`config.mk`:
```
export PLATFORM = ihp-sg13g2
export DESIGN_NAME = packet_lane_gather
export DESIGN_NICKNAME = d
export VERILOG_FILES = /design/src/rtl/packet_buffer_pkg.sv /design/src/rtl/lane_rr_arbiter.sv /design/src/rtl/packet_lane_gather.sv
export SDC_FILE = /design/constraint.sdc
export NUM_CORES = 1
export LEC_CHECK = 0
export ABC_AREA = 1
export BUFFER_PORTS_ARGS = -buffer_cell sg13g2_buf_2
export CAP_MARGIN = 15
export CORE_MARGIN = 20
export CORE_UTILIZATION = 39
export CTS_CLUSTER_SIZE = 4
export DETAILED_ROUTE_END_ITERATION = 8
export PLACE_DENSITY_LB_ADDON = 0.05
export SETUP_SLACK_MARGIN = 0.15
export SLEW_MARGIN = 20
export SYNTH_ARGS = -nofsm -noshare
export SYNTH_HDL_FRONTEND = slang
export SYNTH_HIERARCHICAL = 1
export SYNTH_SLANG_ARGS = --single-unit
```
`constraint.sdc`:
```
create_clock -name clk_i -period 11.95 [get_ports clk_i]
set_input_delay 2.39 -clock clk_i [delete_from_list [all_inputs] [get_ports clk_i]]
set_output_delay 2.39 -clock clk_i [all_outputs]
set_load 0.05 [all_outputs]
```
`src/rtl/packet_buffer_pkg.sv`:
```
// Shared types and limits for the lane packet buffer.
// Packets are a 2-byte big-endian length header followed by the payload bytes.
package packet_buffer_pkg;

  localparam int MAX_PACKET_LENGTH = 1518;
  localparam int LEN_HDR_BYTES     = 2;
  localparam int PKT_LEN_WIDTH     = 16;

  typedef enum logic [2:0] {
    IDLE    = 3'd0,
    HDR_HI  = 3'd1,
    HDR_LO  = 3'd2,
    PAYLOAD = 3'd3,
    DISCARD = 3'd4
  } gather_state_e;

endpackage

```
`src/rtl/lane_rr_arbiter.sv`:
```
// Combinational round-robin pick: the first requesting lane after ptr (mod NUM_LANES).
module lane_rr_arbiter #(
  parameter int NUM_LANES = 8,
  parameter int SEL_W     = 3
) (
  input  logic [NUM_LANES-1:0] req,
  input  logic [SEL_W-1:0]     ptr,
  output logic [SEL_W-1:0]     grant,
  output logic                 any_req
);

  // Scan from farthest to nearest so the closest requester after ptr wins.
  always_comb begin
    grant   = '0;
    any_req = 1'b0;
    for (int k = NUM_LANES; k >= 1; k--) begin
      if (req[SEL_W'((int'(ptr) + k) % NUM_LANES)]) begin
        grant   = SEL_W'((int'(ptr) + k) % NUM_LANES);
        any_req = 1'b1;
      end
    end
  end

endmodule

```
`src/rtl/packet_lane_gather.sv`:
```
// Drains one whole length-prefixed packet at a time from a chosen byte lane and
// repacks its payload into AXI4-Stream beats (first byte in the LSB lane).
module packet_lane_gather #(
  parameter int AXI_WIDTH          = 64,
  parameter int LANE_WIDTH         = 8,
  parameter int MAX_PACKET_LENGTH  = packet_buffer_pkg::MAX_PACKET_LENGTH,
  localparam int NUM_LANES         = AXI_WIDTH / LANE_WIDTH,
  localparam int BYTES_PER_BEAT    = AXI_WIDTH / 8,
  localparam int SEL_W             = (NUM_LANES > 1) ? $clog2(NUM_LANES) : 1
) (
  input  logic                            clk_i,
  input  logic                            rst_i,
  input  logic [LANE_WIDTH*NUM_LANES-1:0] lane_tdata_i,
  input  logic [NUM_LANES-1:0]            lane_tvalid_i,
  output logic [NUM_LANES-1:0]            lane_tready_o,
  output logic [AXI_WIDTH-1:0]            tdata_o,
  output logic [BYTES_PER_BEAT-1:0]       tkeep_o,
  output logic                            tlast_o,
  output logic                            tvalid_o,
  input  logic                            tready_i,
  output logic [SEL_W-1:0]                lane_sel_o,
  output logic                            len_err_o,
  output logic [2:0]                      state_o
);

  import packet_buffer_pkg::*;

  localparam int CNT_W = (BYTES_PER_BEAT > 1) ? $clog2(BYTES_PER_BEAT) : 1;
  localparam logic [PKT_LEN_WIDTH-1:0] MAX_LEN = PKT_LEN_WIDTH'(MAX_PACKET_LENGTH);

  gather_state_e state, state_next;

  logic [SEL_W-1:0]          ptr;
  logic [SEL_W-1:0]          grant;
  logic                      any_req;
  logic [LANE_WIDTH-1:0]     len_hi;
  logic [PKT_LEN_WIDTH-1:0]  remaining;
  logic [PKT_LEN_WIDTH-1:0]  hdr_len;
  logic [CNT_W-1:0]          cnt;
  logic [AXI_WIDTH-1:0]      acc;
  logic [AXI_WIDTH-1:0]      beat_word;
  logic [BYTES_PER_BEAT-1:0] beat_keep;
  logic [LANE_WIDTH-1:0]     cur_byte;
  logic                      cur_valid;
  logic                      closing;
  logic                      out_free;
  logic                      sel_ready;
  logic                      xfer;

  lane_rr_arbiter #(
    .NUM_LANES (NUM_LANES),
    .SEL_W     (SEL_W)
  ) u_arb (
    .req     (lane_tvalid_i),
    .ptr     (ptr),
    .grant   (grant),
    .any_req (any_req)
  );

  assign state_o   = state;
  assign cur_byte  = lane_tdata_i[int'(lane_sel_o)*LANE_WIDTH +: LANE_WIDTH];
  assign cur_valid = lane_tvalid_i[lane_sel_o];
  assign hdr_len   = PKT_LEN_WIDTH'({len_hi, cur_byte});
  assign closing   = (cnt == CNT_W'(BYTES_PER_BEAT - 1)) || (remaining == 1);
  assign out_free  = !tvalid_o || tready_i;

  // Handshakes: a lane byte moves when lane_tvalid_i[i] && lane_tready_o[i]; an
  // output beat moves when tvalid_o && tready_i. A closing byte is only accepted
  // when the output register is free or draining this same cycle.
  assign sel_ready = (state == HDR_HI) || (state == HDR_LO) || (state == DISCARD) ||
                     ((state == PAYLOAD) && (!closing || out_free));
  assign xfer      = cur_valid && sel_ready;

  always_comb begin
    lane_tready_o             = '0;
    lane_tready_o[lane_sel_o] = sel_ready;
  end

  always_comb begin
    beat_word = acc;
    beat_word[int'(cnt)*LANE_WIDTH +: LANE_WIDTH] = cur_byte;
    beat_keep = '0;
    for (int k = 0; k < BYTES_PER_BEAT; k++) begin
      beat_keep[k] = (k <= int'(cnt));
    end
  end

  always_comb begin
    state_next = state;
    case (state)
      IDLE:    if (any_req) state_next = HDR_HI;
      HDR_HI:  if (xfer) state_next = HDR_LO;
      HDR_LO: begin
        if (xfer) begin
          if (hdr_len == '0)          state_next = IDLE;
          else if (hdr_len > MAX_LEN) state_next = DISCARD;
          else                        state_next = PAYLOAD;
        end
      end
      PAYLOAD: if (xfer && remaining == 1) state_next = IDLE;
      DISCARD: if (xfer && remaining == 1) state_next = IDLE;
      default: state_next = IDLE;
    endcase
  end

  always_ff @(posedge clk_i or posedge rst_i) begin
    if (rst_i) state <= IDLE;
    else       state <= state_next;
  end

  always_ff @(posedge clk_i or posedge rst_i) begin
    if (rst_i) begin
      ptr        <= SEL_W'(NUM_LANES - 1);
      lane_sel_o <= '0;
      len_hi     <= '0;
      remaining  <= '0;
      cnt        <= '0;
      acc        <= '0;
      tdata_o    <= '0;
      tkeep_o    <= '0;
      tlast_o    <= 1'b0;
      tvalid_o   <= 1'b0;
      len_err_o  <= 1'b0;
    end else begin
      len_err_o <= 1'b0;
      if (tvalid_o && tready_i) tvalid_o <= 1'b0;
      case (state)
        IDLE: begin
          if (any_req) begin
            lane_sel_o <= grant;
            ptr        <= grant;
          end
        end
        HDR_HI: if (xfer) len_hi <= cur_byte;
        HDR_LO: begin
          if (xfer) begin
            remaining <= hdr_len;
            cnt       <= '0;
            acc       <= '0;
            if (hdr_len > MAX_LEN) len_err_o <= 1'b1;
          end
        end
        PAYLOAD: begin
          if (xfer) begin
            remaining <= remaining - 1'b1;
            if (closing) begin
              // A load here overrides the drain above, so close+drain has no bubble.
              tdata_o  <= beat_word;
              tkeep_o  <= beat_keep;
              tlast_o  <= (remaining == 1);
              tvalid_o <= 1'b1;
              cnt      <= '0;
              acc      <= '0;
            end else begin
              acc <= beat_word;
              cnt <= cnt + 1'b1;
            end
          end
        end
        DISCARD: if (xfer) remaining <= remaining - 1'b1;
        default: ;
      endcase
    end
  end

endmodule
```
# [Word level (Yosys, flattened, before mapping)]
# Cells that the tools add are included.
[classes] n_eq_ne=12 order_cmp=18 add_sub_neg=11 n_shift=3 n_reduce_logical=24 bitwise_logic=1 muxes=70
[ops] operator="two-way mux 64 bit" n=3
[ops] operator="case mux 64 bit (2 select lines)" n=1
[ops] operator="bitwise mux 64 bit" n=1
[ops] operator="variable shift 8 x 33 -> 64 bit (first input constant)" n=1
[ops] operator="variable part select 64 x 7 -> 8 bit" n=1
[ops] operator="variable part select 8 x 33 -> 64 bit" n=1
[ops] operator="two-way mux 3 bit" n=17
[ops] operator="< comparator 3 x 5 -> 1 bit (second input constant)" n=8
[ops] operator="two-way mux 1 bit" n=33
[ops] operator="negation 6 -> 33 bit" n=1
[ops] operator="two-way mux 16 bit" n=2
[ops] operator="case mux 16 bit (2 select lines)" n=1
[ops] operator="binary-select mux 1 bit (select 3 bit)" n=9
[ops] operator="equality test 16 x 1 -> 1 bit (second input constant)" n=1
[ops] operator="greater-than comparator 16 x 11 -> 1 bit (second input constant)" n=1
[ops] operator="logical NOT 16 bit" n=1
[ops] operator="subtractor 16 x 1 -> 16 bit (second input constant)" n=1
[ops] operator="adder 3 bit (second input constant)" n=4
[ops] operator="<= comparator 3 bit (first input constant)" n=4
[ops] operator="case mux 3 bit (4 select lines)" n=1
[ops] operator="adder 3 x 1 -> 3 bit (second input constant)" n=3
[ops] operator="AND reduction 3 bit" n=3
[ops] operator="bitwise AND 8 bit" n=1
[ops] operator="!= test 2 bit (second input constant)" n=4
[ops] operator="19 further kinds" n=36
[word_totals] wordCells=151 in_bits=75 register_bits=175 output_inout_bits=89

# [Depth between registers and ports, before layout]
# Gate-level depths: netlist of run 1.
[depth] depth_word=14 depth_mapped=21 depth_no_buf=20

# [Modules after synthesis]
# The synthesis of run 1 kept the hierarchy.
[by_module_without_submodules] module="packet_lane_gather" area_per_inst_um2=16035.4 instances=1 cells_per_inst=1055 seq_area_each_um2=8573.0
[by_module_without_submodules] module="lane_rr_arbiter" area_per_inst_um2=1257.4 instances=1 cells_per_inst=147 seq_area_each_um2=0.0

# [Worst setup path after synthesis of run 1]
# OpenSTA, ideal clock, no wires.
[synth_timing] path_kind="input -> output" from="in tready_i" to="out lane_tready_o[6]" slack_ns=6.538 t_required_ns=9.560 stages=6 arrival_time_ns=3.022 n_path_buf=0 cell_sequence="nor2b_1 a21oi_1 nor3_1 nand2_1 inv_1 nor2b_1"
[synth_between] elab_chain_len=5
[synth_rtl] item="from (decl)" line="packet_lane_gather.sv:20" text="input logic tready_i,"
[synth_rtl] item="logical OR 1 bit" line="packet_lane_gather.sv:65" text="assign out_free = !tvalid_o || tready_i;"
[synth_rtl] item="logical OR 1 bit" line="packet_lane_gather.sv:71" text="((state == PAYLOAD) && (!closing || out_free));"
[synth_rtl] item="logical AND 1 bit" line="packet_lane_gather.sv:71"
[synth_rtl] item="logical OR 1 bit" line="packet_lane_gather.sv:70" text="assign sel_ready = (state == HDR_HI) || (state == HDR_LO) || (state == DISCARD) ||"
[synth_rtl] item="bitwise AND 8 bit (no source line)"
[synth_rtl] item="to (decl)" line="packet_lane_gather.sv:15" text="output logic [NUM_LANES-1:0] lane_tready_o,"
# Every way passes these cells.

# [Final worst setup path of run 1]
# Same ends and word-level chain as after synthesis.

==> flow_metrics.tcl, run 1 <==
set metrics [dict create \
    ys_types 30 \
    rsz0062_at_grt "false" \
    core_region_area_sq_um 42900 \
    setup_violations 0 \
    fin_nets 1542 \
    drcViolationCount 0 \
    hold_viol_final 0 \
    cts_setup_buffers 0 \
    final.fill_count 2685 \
    drt-metal2-wl_mm 21.7 \
    slew_headroom_pct 83.4 \
    port_buffers 163 \
    r2r-start "lane_sel_o[0]$_DFFE_PP0P_" \
    io_pins 164 \
    critPathLaunchType "input port" \
    fin_util_pct 47.3 \
    cp-end-kind "primary output" \
    cts_made_buffers 49 \
    max_cap_violations 0 \
    ant_nets 0 \
    clock_latency_ns 0.38 \
    status "finished with violations" \
    cts_max_level 5 \
    dp_slack_ns 6.43 \
    dr.pass1.iters 4 \
    start_util_pct 40.3 \
    cts.clk_slew.worst_paths_ns 0.03 \
    drt_wl_total_mm 40.5 \
    cts-root-buf "buf_8" \
    area_growth_pct 17.5 \
    fin_tns_setup_ns 0 \
    taps 0 \
    grt_remaining_overflow 0 \
    dp.final_hpwl_mm 31.2 \
    die_y_um 251 \
    drive_gt1_share_pct 17.1 \
    track_usage_pct 8.64 \
    vias_per_cell 5.88 \
    critPathArrivalTime_ns 3.13 \
    min_period_ns 5.52 \
    antenna_found_initial 0 \
    drv_slew 0 \
    numClockSinks 175 \
    gp_congestion 0.491 \
    skew_ns 0.0250 \
    violations "max-fanout violations" \
    hold_buffers 0 \
    synth.cell_area_sq_um 17300 \
    grt_max_degree 17 \
    fin_ws_ns 6.43 \
    clockBufferDepth 3 \
    peakVddDrop_mv 3.35 \
    wl_metal3_mm 17.9 \
    die_x_um 251 \
    p_leak_nw 1500 \
    wl_per_cell_um 27.3 \
    grtUsagemetal3_pct 13.7 \
    drv_fanout 1 \
    cp_data_required_time_ns 9.56 \
    fmax_mhz 181 \
    critPathMaxFanout 8 \
    ys_warn_count 4 \
    critPathKind "input port to primary output" \
    ys_top_cells_by_area "dfrbpq_1 (50%), nand2_1 (12%), o21ai_1 (9.5%), nor2_1 (6.0%), a21oi_1 (5.8%)" \
    top_usage_layer "Metal2" \
    syn_nets 1277 \
    crit_start "tready_i" \
    first_global_vias 8964 \
    metal4_usage_pct 0.112 \
    synth_top_area_share_pct 49.6 \
    die-area_sq_um 62800 \
    synth.avg_cell_area_sq_um 14.4 \
    hp-start "acc[20]$_DFFE_PP0P_" \
    antenna_cells 0 \
    min_period_over_period_pct 46.2 \
    grt_pass1_wl_mm 62.1 \
    drt_iter0_drc 389 \
    power.density_nw_per_um2 126 \
    vias 8709 \
    rows 54 \
    syn_inst 1202 \
    tightestPinTransition_ns 0.416 \
    synth_top_area_cell "dfrbpq_1" \
    synth-seq-cells 175 \
    wl_metal4_um 882 \
    cts_tree "done" \
    hold_class "register to register" \
    postCtsResizedCells 0 \
    use_metal2_pct 21.6 \
    yosysSeqAreaShare_pct 49.6 \
]
[worst max-delay path, stage by stage]
cell,delay [ns]
buf_2,0.06
nor2b_1,0.07
a21oi_1,0.07
nor3_1,0.09
nand2_1,0.10
inv_1,0.14
nor2b_1,0.06
buf_2,0.14
[layout make-up]
cell class | count | area (sq um) | area share (%)
sequential | 175 | 8570 | 42.2
multi-input combinational | 855 | 7220 | 35.5
timing repair buffer | 277 | 2310 | 11.4
clock buffer | 49 | 1500 | 7.40
inverter | 109 | 633 | 3.12
clock inverter | 15 | 81.6 | 0.402
[flip-flops by register name (all words and copies together) (netlist names)]
signal and flops:
len_hi 8, cnt 3, tkeep_o 8, tvalid_o 1, tlast_o 1, tdata_o 64
acc 64, remaining 16, ptr 3, lane_sel_o 3, state_o 3, len_err_o 1
[Yosys cell counts]
master	instances
nand3b_1	3
nand2_2	13
xnor2_1	4
nor2_1	143
buf_1	25
a21oi_2	2
nand3_1	38
inv_1	99
buf_8	8
nand2b_1	4
nor3_2	4
buf_2	17
and2_1	1
and3_1	2
a22oi_1	8
nor2b_1	11
xor2_1	1
mux2_1	9
inv_2	8
o21ai_1	181
nand2_1	285
buf_16	5
a21oi_1	110
buf_4	8
nand4_1	3
nor2_2	12
dfrbpq_1	175
nor4_1	4
nor3_1	17
inv_8	2
[metrics by stage]
step / hold WS, ns / power [mW] / std cells / area [sq um]
2_1_floorplan: 0.269 / 1.72 / 1202 / 17300
3_3_place_gp: 0.277 / 1.98 / 1416 / 18700
3_5_place_dp: 0.275 / 1.98 / 1416 / 18700
4_1_cts: 0.287 / 2.58 / 1480 / 20300
5_1_grt: 0.297 / 2.72 / 1480 / 20300
6_report: 0.288 / 2.56 / 1480 / 20300
[final timing paths]
check | cells after the start | end | slack [ns]
max in group asynchronous | 6 | acc[60]$_DFFE_PP0P_ | 8.45
min in group asynchronous | 2 | tdata_o[35]$_DFFE_PP0P_ | 2.43
max reg2reg | 12 | tdata_o[61]$_DFFE_PP0P_ | 9.19
min | 2 | acc[20]$_DFFE_PP0P_ | 0.29
max | 8 | lane_tready_o[6] | 6.43
min reg2reg | 2 | acc[20]$_DFFE_PP0P_ | 0.29
[logic make-up (layout without fill, tap and decap cells)]
| family | Yosys count | in the layout | share of synthesized area, % |
|---|---|---|---|
| simple gates | 540 | 540 | 24.4 |
| compound gates | 301 | 301 | 15.9 |
| flops | 175 | 175 | 49.6 |
| buf+inv | 172 | 450 | 8.68 |
| mux | 9 | 9 | 0.944 |
| xor+xnor | 5 | 5 | 0.420 |
[cell usage in the layout, fill, tap and decap left out]
cell type and n:
inv_2 8, and2_1 1, buf_16 16, nand2_2 13, inv_1 114, mux2_1 9, nand3_1 38, nor4_1 4
inv_8 2, buf_1 114, a21oi_2 2, xor2_1 1, a21oi_1 110, buf_2 163, and3_1 2, nand2_1 285
buf_8 33, nand2b_1 4, nor2b_1 11, nor2_2 12, nor3_2 4, o21ai_1 181, dfrbpq_1 175, nand3b_1 3
nor2_1 143, nor3_1 17, a22oi_1 8, nand4_1 3, xnor2_1 4
[power by group]
part / switching (mW) / internal [mW] / total, mW
combinational: 0.643 / 0.257 / 0.900
sequential: 0.0621 / 1.00 / 1.06
clock: 0.193 / 0.401 / 0.596
total: 0.898 / 1.66 / 2.56
[per-layer routing]
layer | share of wire (%) | vias to the layer above
Metal1 | - | 4584
Metal2 | 54 | 4026
Metal3 | 44 | 99
Metal4 | 2.2 | 0
Metal5 | 0 | -
Power figures use the tool's default switching activity.
==> run 2, diff against run 1 <==
ABC_AREA = 0   (was 1)
clock period = 5.5 ns   (was 11.95 ns; I/O delays follow)
==> run 2 against run 1 <==
Compared with the run above: the flow still finishes with violations (max-fanout violations); worst hold slack got worse by 0.018 ns; register-to-register slack got worse by 6.4 ns; worst setup slack got worse by 4.1 ns; clock-buffer cell count unchanged; die area increased by 6.6%; largest cell class unchanged; largest power group unchanged; sequential share of layout area decreased by 1.7 points; clock skew decreased by 0.017 ns.
==> flow_metrics.tcl, run 2 <==
set metrics [dict create \
    cp_data_required_time_ns 4.40 \
    violations "max-fanout violations" \
    cp_slowest_cell "o21ai_1" \
    grt_max_degree 17 \
    critPathMaxFanout 3 \
    ys_top_cells_by_area "dfrbpq_1 (46%), o21ai_1 (9.7%), nand2_1 (6.6%), a21oi_1 (4.4%), mux2_1 (4.4%)" \
    drive_gt1_share_pct 16.2 \
    dp_cells 1343 \
    vias 8936 \
    p_leak_nw 1720 \
    setup_violations 0 \
    hold_viol_final 0 \
    drt_iter0_drc 418 \
    rows 57 \
    dr.pass1.iters 4 \
    drcViolationCount 0 \
    start_util_pct 39.6 \
    drt_wl_total_mm 42.4 \
    synth_top_area_cell "dfrbpq_1" \
    numClockSinks 175 \
    peakVddDrop_mv 3.56 \
    antenna_found_initial 0 \
    core_region_area_sq_um 47100 \
    layout_commonest_cell "o21ai_1" \
    final.fill_count 2922 \
    synth-seq-cells 175 \
    cts-root-buf "buf_8" \
    synth_common_cells "o21ai_1 (199), dfrbpq_1 (175), nand2_1 (169), nor2_1 (93), a21oi_1 (91)" \
    taps 0 \
    syn_inst 1144 \
    track_usage_pct 8.34 \
    power.density_nw_per_um2 231 \
    fin_nets 1469 \
    first_global_vias 9384 \
    fmax_mhz 315 \
    cp-end-kind "primary output" \
    max_cap_violations 0 \
    area_growth_pct 13.6 \
    tightestPinTransition_ns 0.861 \
    gp_congestion 0.606 \
    fin_tns_setup_ns 0 \
    yosysMostFrequentCell "o21ai_1" \
    synth.avg_cell_area_sq_um 16.3 \
    dp_slack_ns 2.11 \
    ys_warn_count 4 \
    synth.cell_area_sq_um 18700 \
    postCtsResizedCells 0 \
    fin_util_pct 45.0 \
    die_x_um 259 \
    io_pins 164 \
    clock_latency_ns 0.37 \
    cts_tree "done" \
    ant_nets 0 \
    r2r_cells 11 \
    hold_slack_ns 0.271 \
    final_cells 1407 \
    hold_depth 1 \
    cts_setup_buffers 0 \
    cts_made_buffers 49 \
    critPathArrivalTime_ns 2.07 \
    cp_cell_sequence "buf_2, nor2b_1, a21oi_1, o21ai_1, nand2_1, nand2_1, nor3_1, buf_2" \
    vias_per_cell 6.35 \
    drv_slew 0 \
    final_cell_mix "o21ai_1 (199), dfrbpq_1 (175), nand2_1 (169), buf_2 (163), buf_1 (137)" \
    ys_types 36 \
    status "finished with violations" \
    cts.clk_slew.worst_paths_ns 0.03 \
    die-area_sq_um 66900 \
    max_stage_delay_ns 0.20 \
    antenna_cells 0 \
    synth_top_flop_cell "dfrbpq_1" \
    grt_pass1_wl_mm 64.6 \
    critPathLaunchType "input port" \
    die_y_um 259 \
    syn_nets 1219 \
    rsz0062_at_grt "false" \
    cts_max_level 5 \
    slew_headroom_pct 65.7 \
    min_period_ns 3.17 \
    hold_class "register to register" \
    final_cell_area_sq_um 21200 \
    synth_top_area_share_pct 46.0 \
    port_buffers 163 \
    place_area_sq_um 19600 \
    critPathKind "input port to primary output" \
    total_power_mw 4.90 \
    fin_ws_ns 2.33 \
    skew_ns 0.00763 \
    grt_remaining_overflow 0 \
    wl_per_cell_um 30.1 \
    dp.final_hpwl_mm 33.3 \
    drv_fanout 1 \
    reg_top3 "acc x64, tdata_o x64, remaining x16" \
    yosysSeqAreaShare_pct 46.0 \
    min_period_over_period_pct 57.7 \
    clockBufferDepth 3 \
    hold_buffers 0 \
]
==> run 2: critical path, delay by kind of cell <==
kind / cells / cell delay (ns)
and+or+nand+nor: 4 / 0.46
AOI/OAI and AO/OA: 2 / 0.31
buffers and inverters: 2 / 0.21
==> run 2: layout make-up <==
type / instances / area [sq um] / area share (%)
sequential: 175 / 8570 / 40.4
multi-input combinational: 829 / 8350 / 39.4
inverter: 39 / 218 / 1.03
clock buffer: 49 / 1500 / 7.10
clock inverter: 15 / 81.6 / 0.385
timing repair buffer: 300 / 2470 / 11.7
==> run 2: worst paths after layout <==
check | start | end | slack, ns
min reg2reg | acc[57]$_DFFE_PP0P_ | acc[57]$_DFFE_PP0P_ | 0.27
max reg2reg | cnt[2]$_DFFE_PP0P_ | tdata_o[10]$_DFFE_PP0P_ | 2.76
max | tready_i | lane_tready_o[5] | 2.33
min in group asynchronous | rst_i | remaining[14]$_DFFE_PP0P_ | 1.10
min | acc[57]$_DFFE_PP0P_ | acc[57]$_DFFE_PP0P_ | 0.27
max in group asynchronous | rst_i | tkeep_o[6]$_DFFE_PP0P_ | 3.17
==> run 2: power breakdown <==
group / total (mW) / internal [mW] / switching, mW
clock: 1.29 / 0.871 / 0.418
combinational: 1.16 / 0.348 / 0.816
sequential: 2.45 / 2.30 / 0.150
==> run 2: cell families (layout without fill, tap and decap cells) <==
| kind of cell | count (synthesis) | after routing | share of synthesized area [%] |
|---|---|---|---|
| buffers and inverters | 140 | 403 | 9.28 |
| multiplexers | 65 | 65 | 8.46 |
| XOR/XNOR | 2 | 2 | 0.156 |
| AO/OA/AOI/OAI | 335 | 335 | 17.0 |
| AND/OR/NAND/NOR | 427 | 427 | 19.1 |
| flip-flops | 175 | 175 | 46.0 |
==> run 2: metal layers <==
metal	vias to the layer above	global-route usage (%)	wire, um
Metal1	4626	-	-
Metal2	4204	19.1	21100
Metal3	106	14.6	20800
Metal4	0	0	499
Metal5	-	0	0
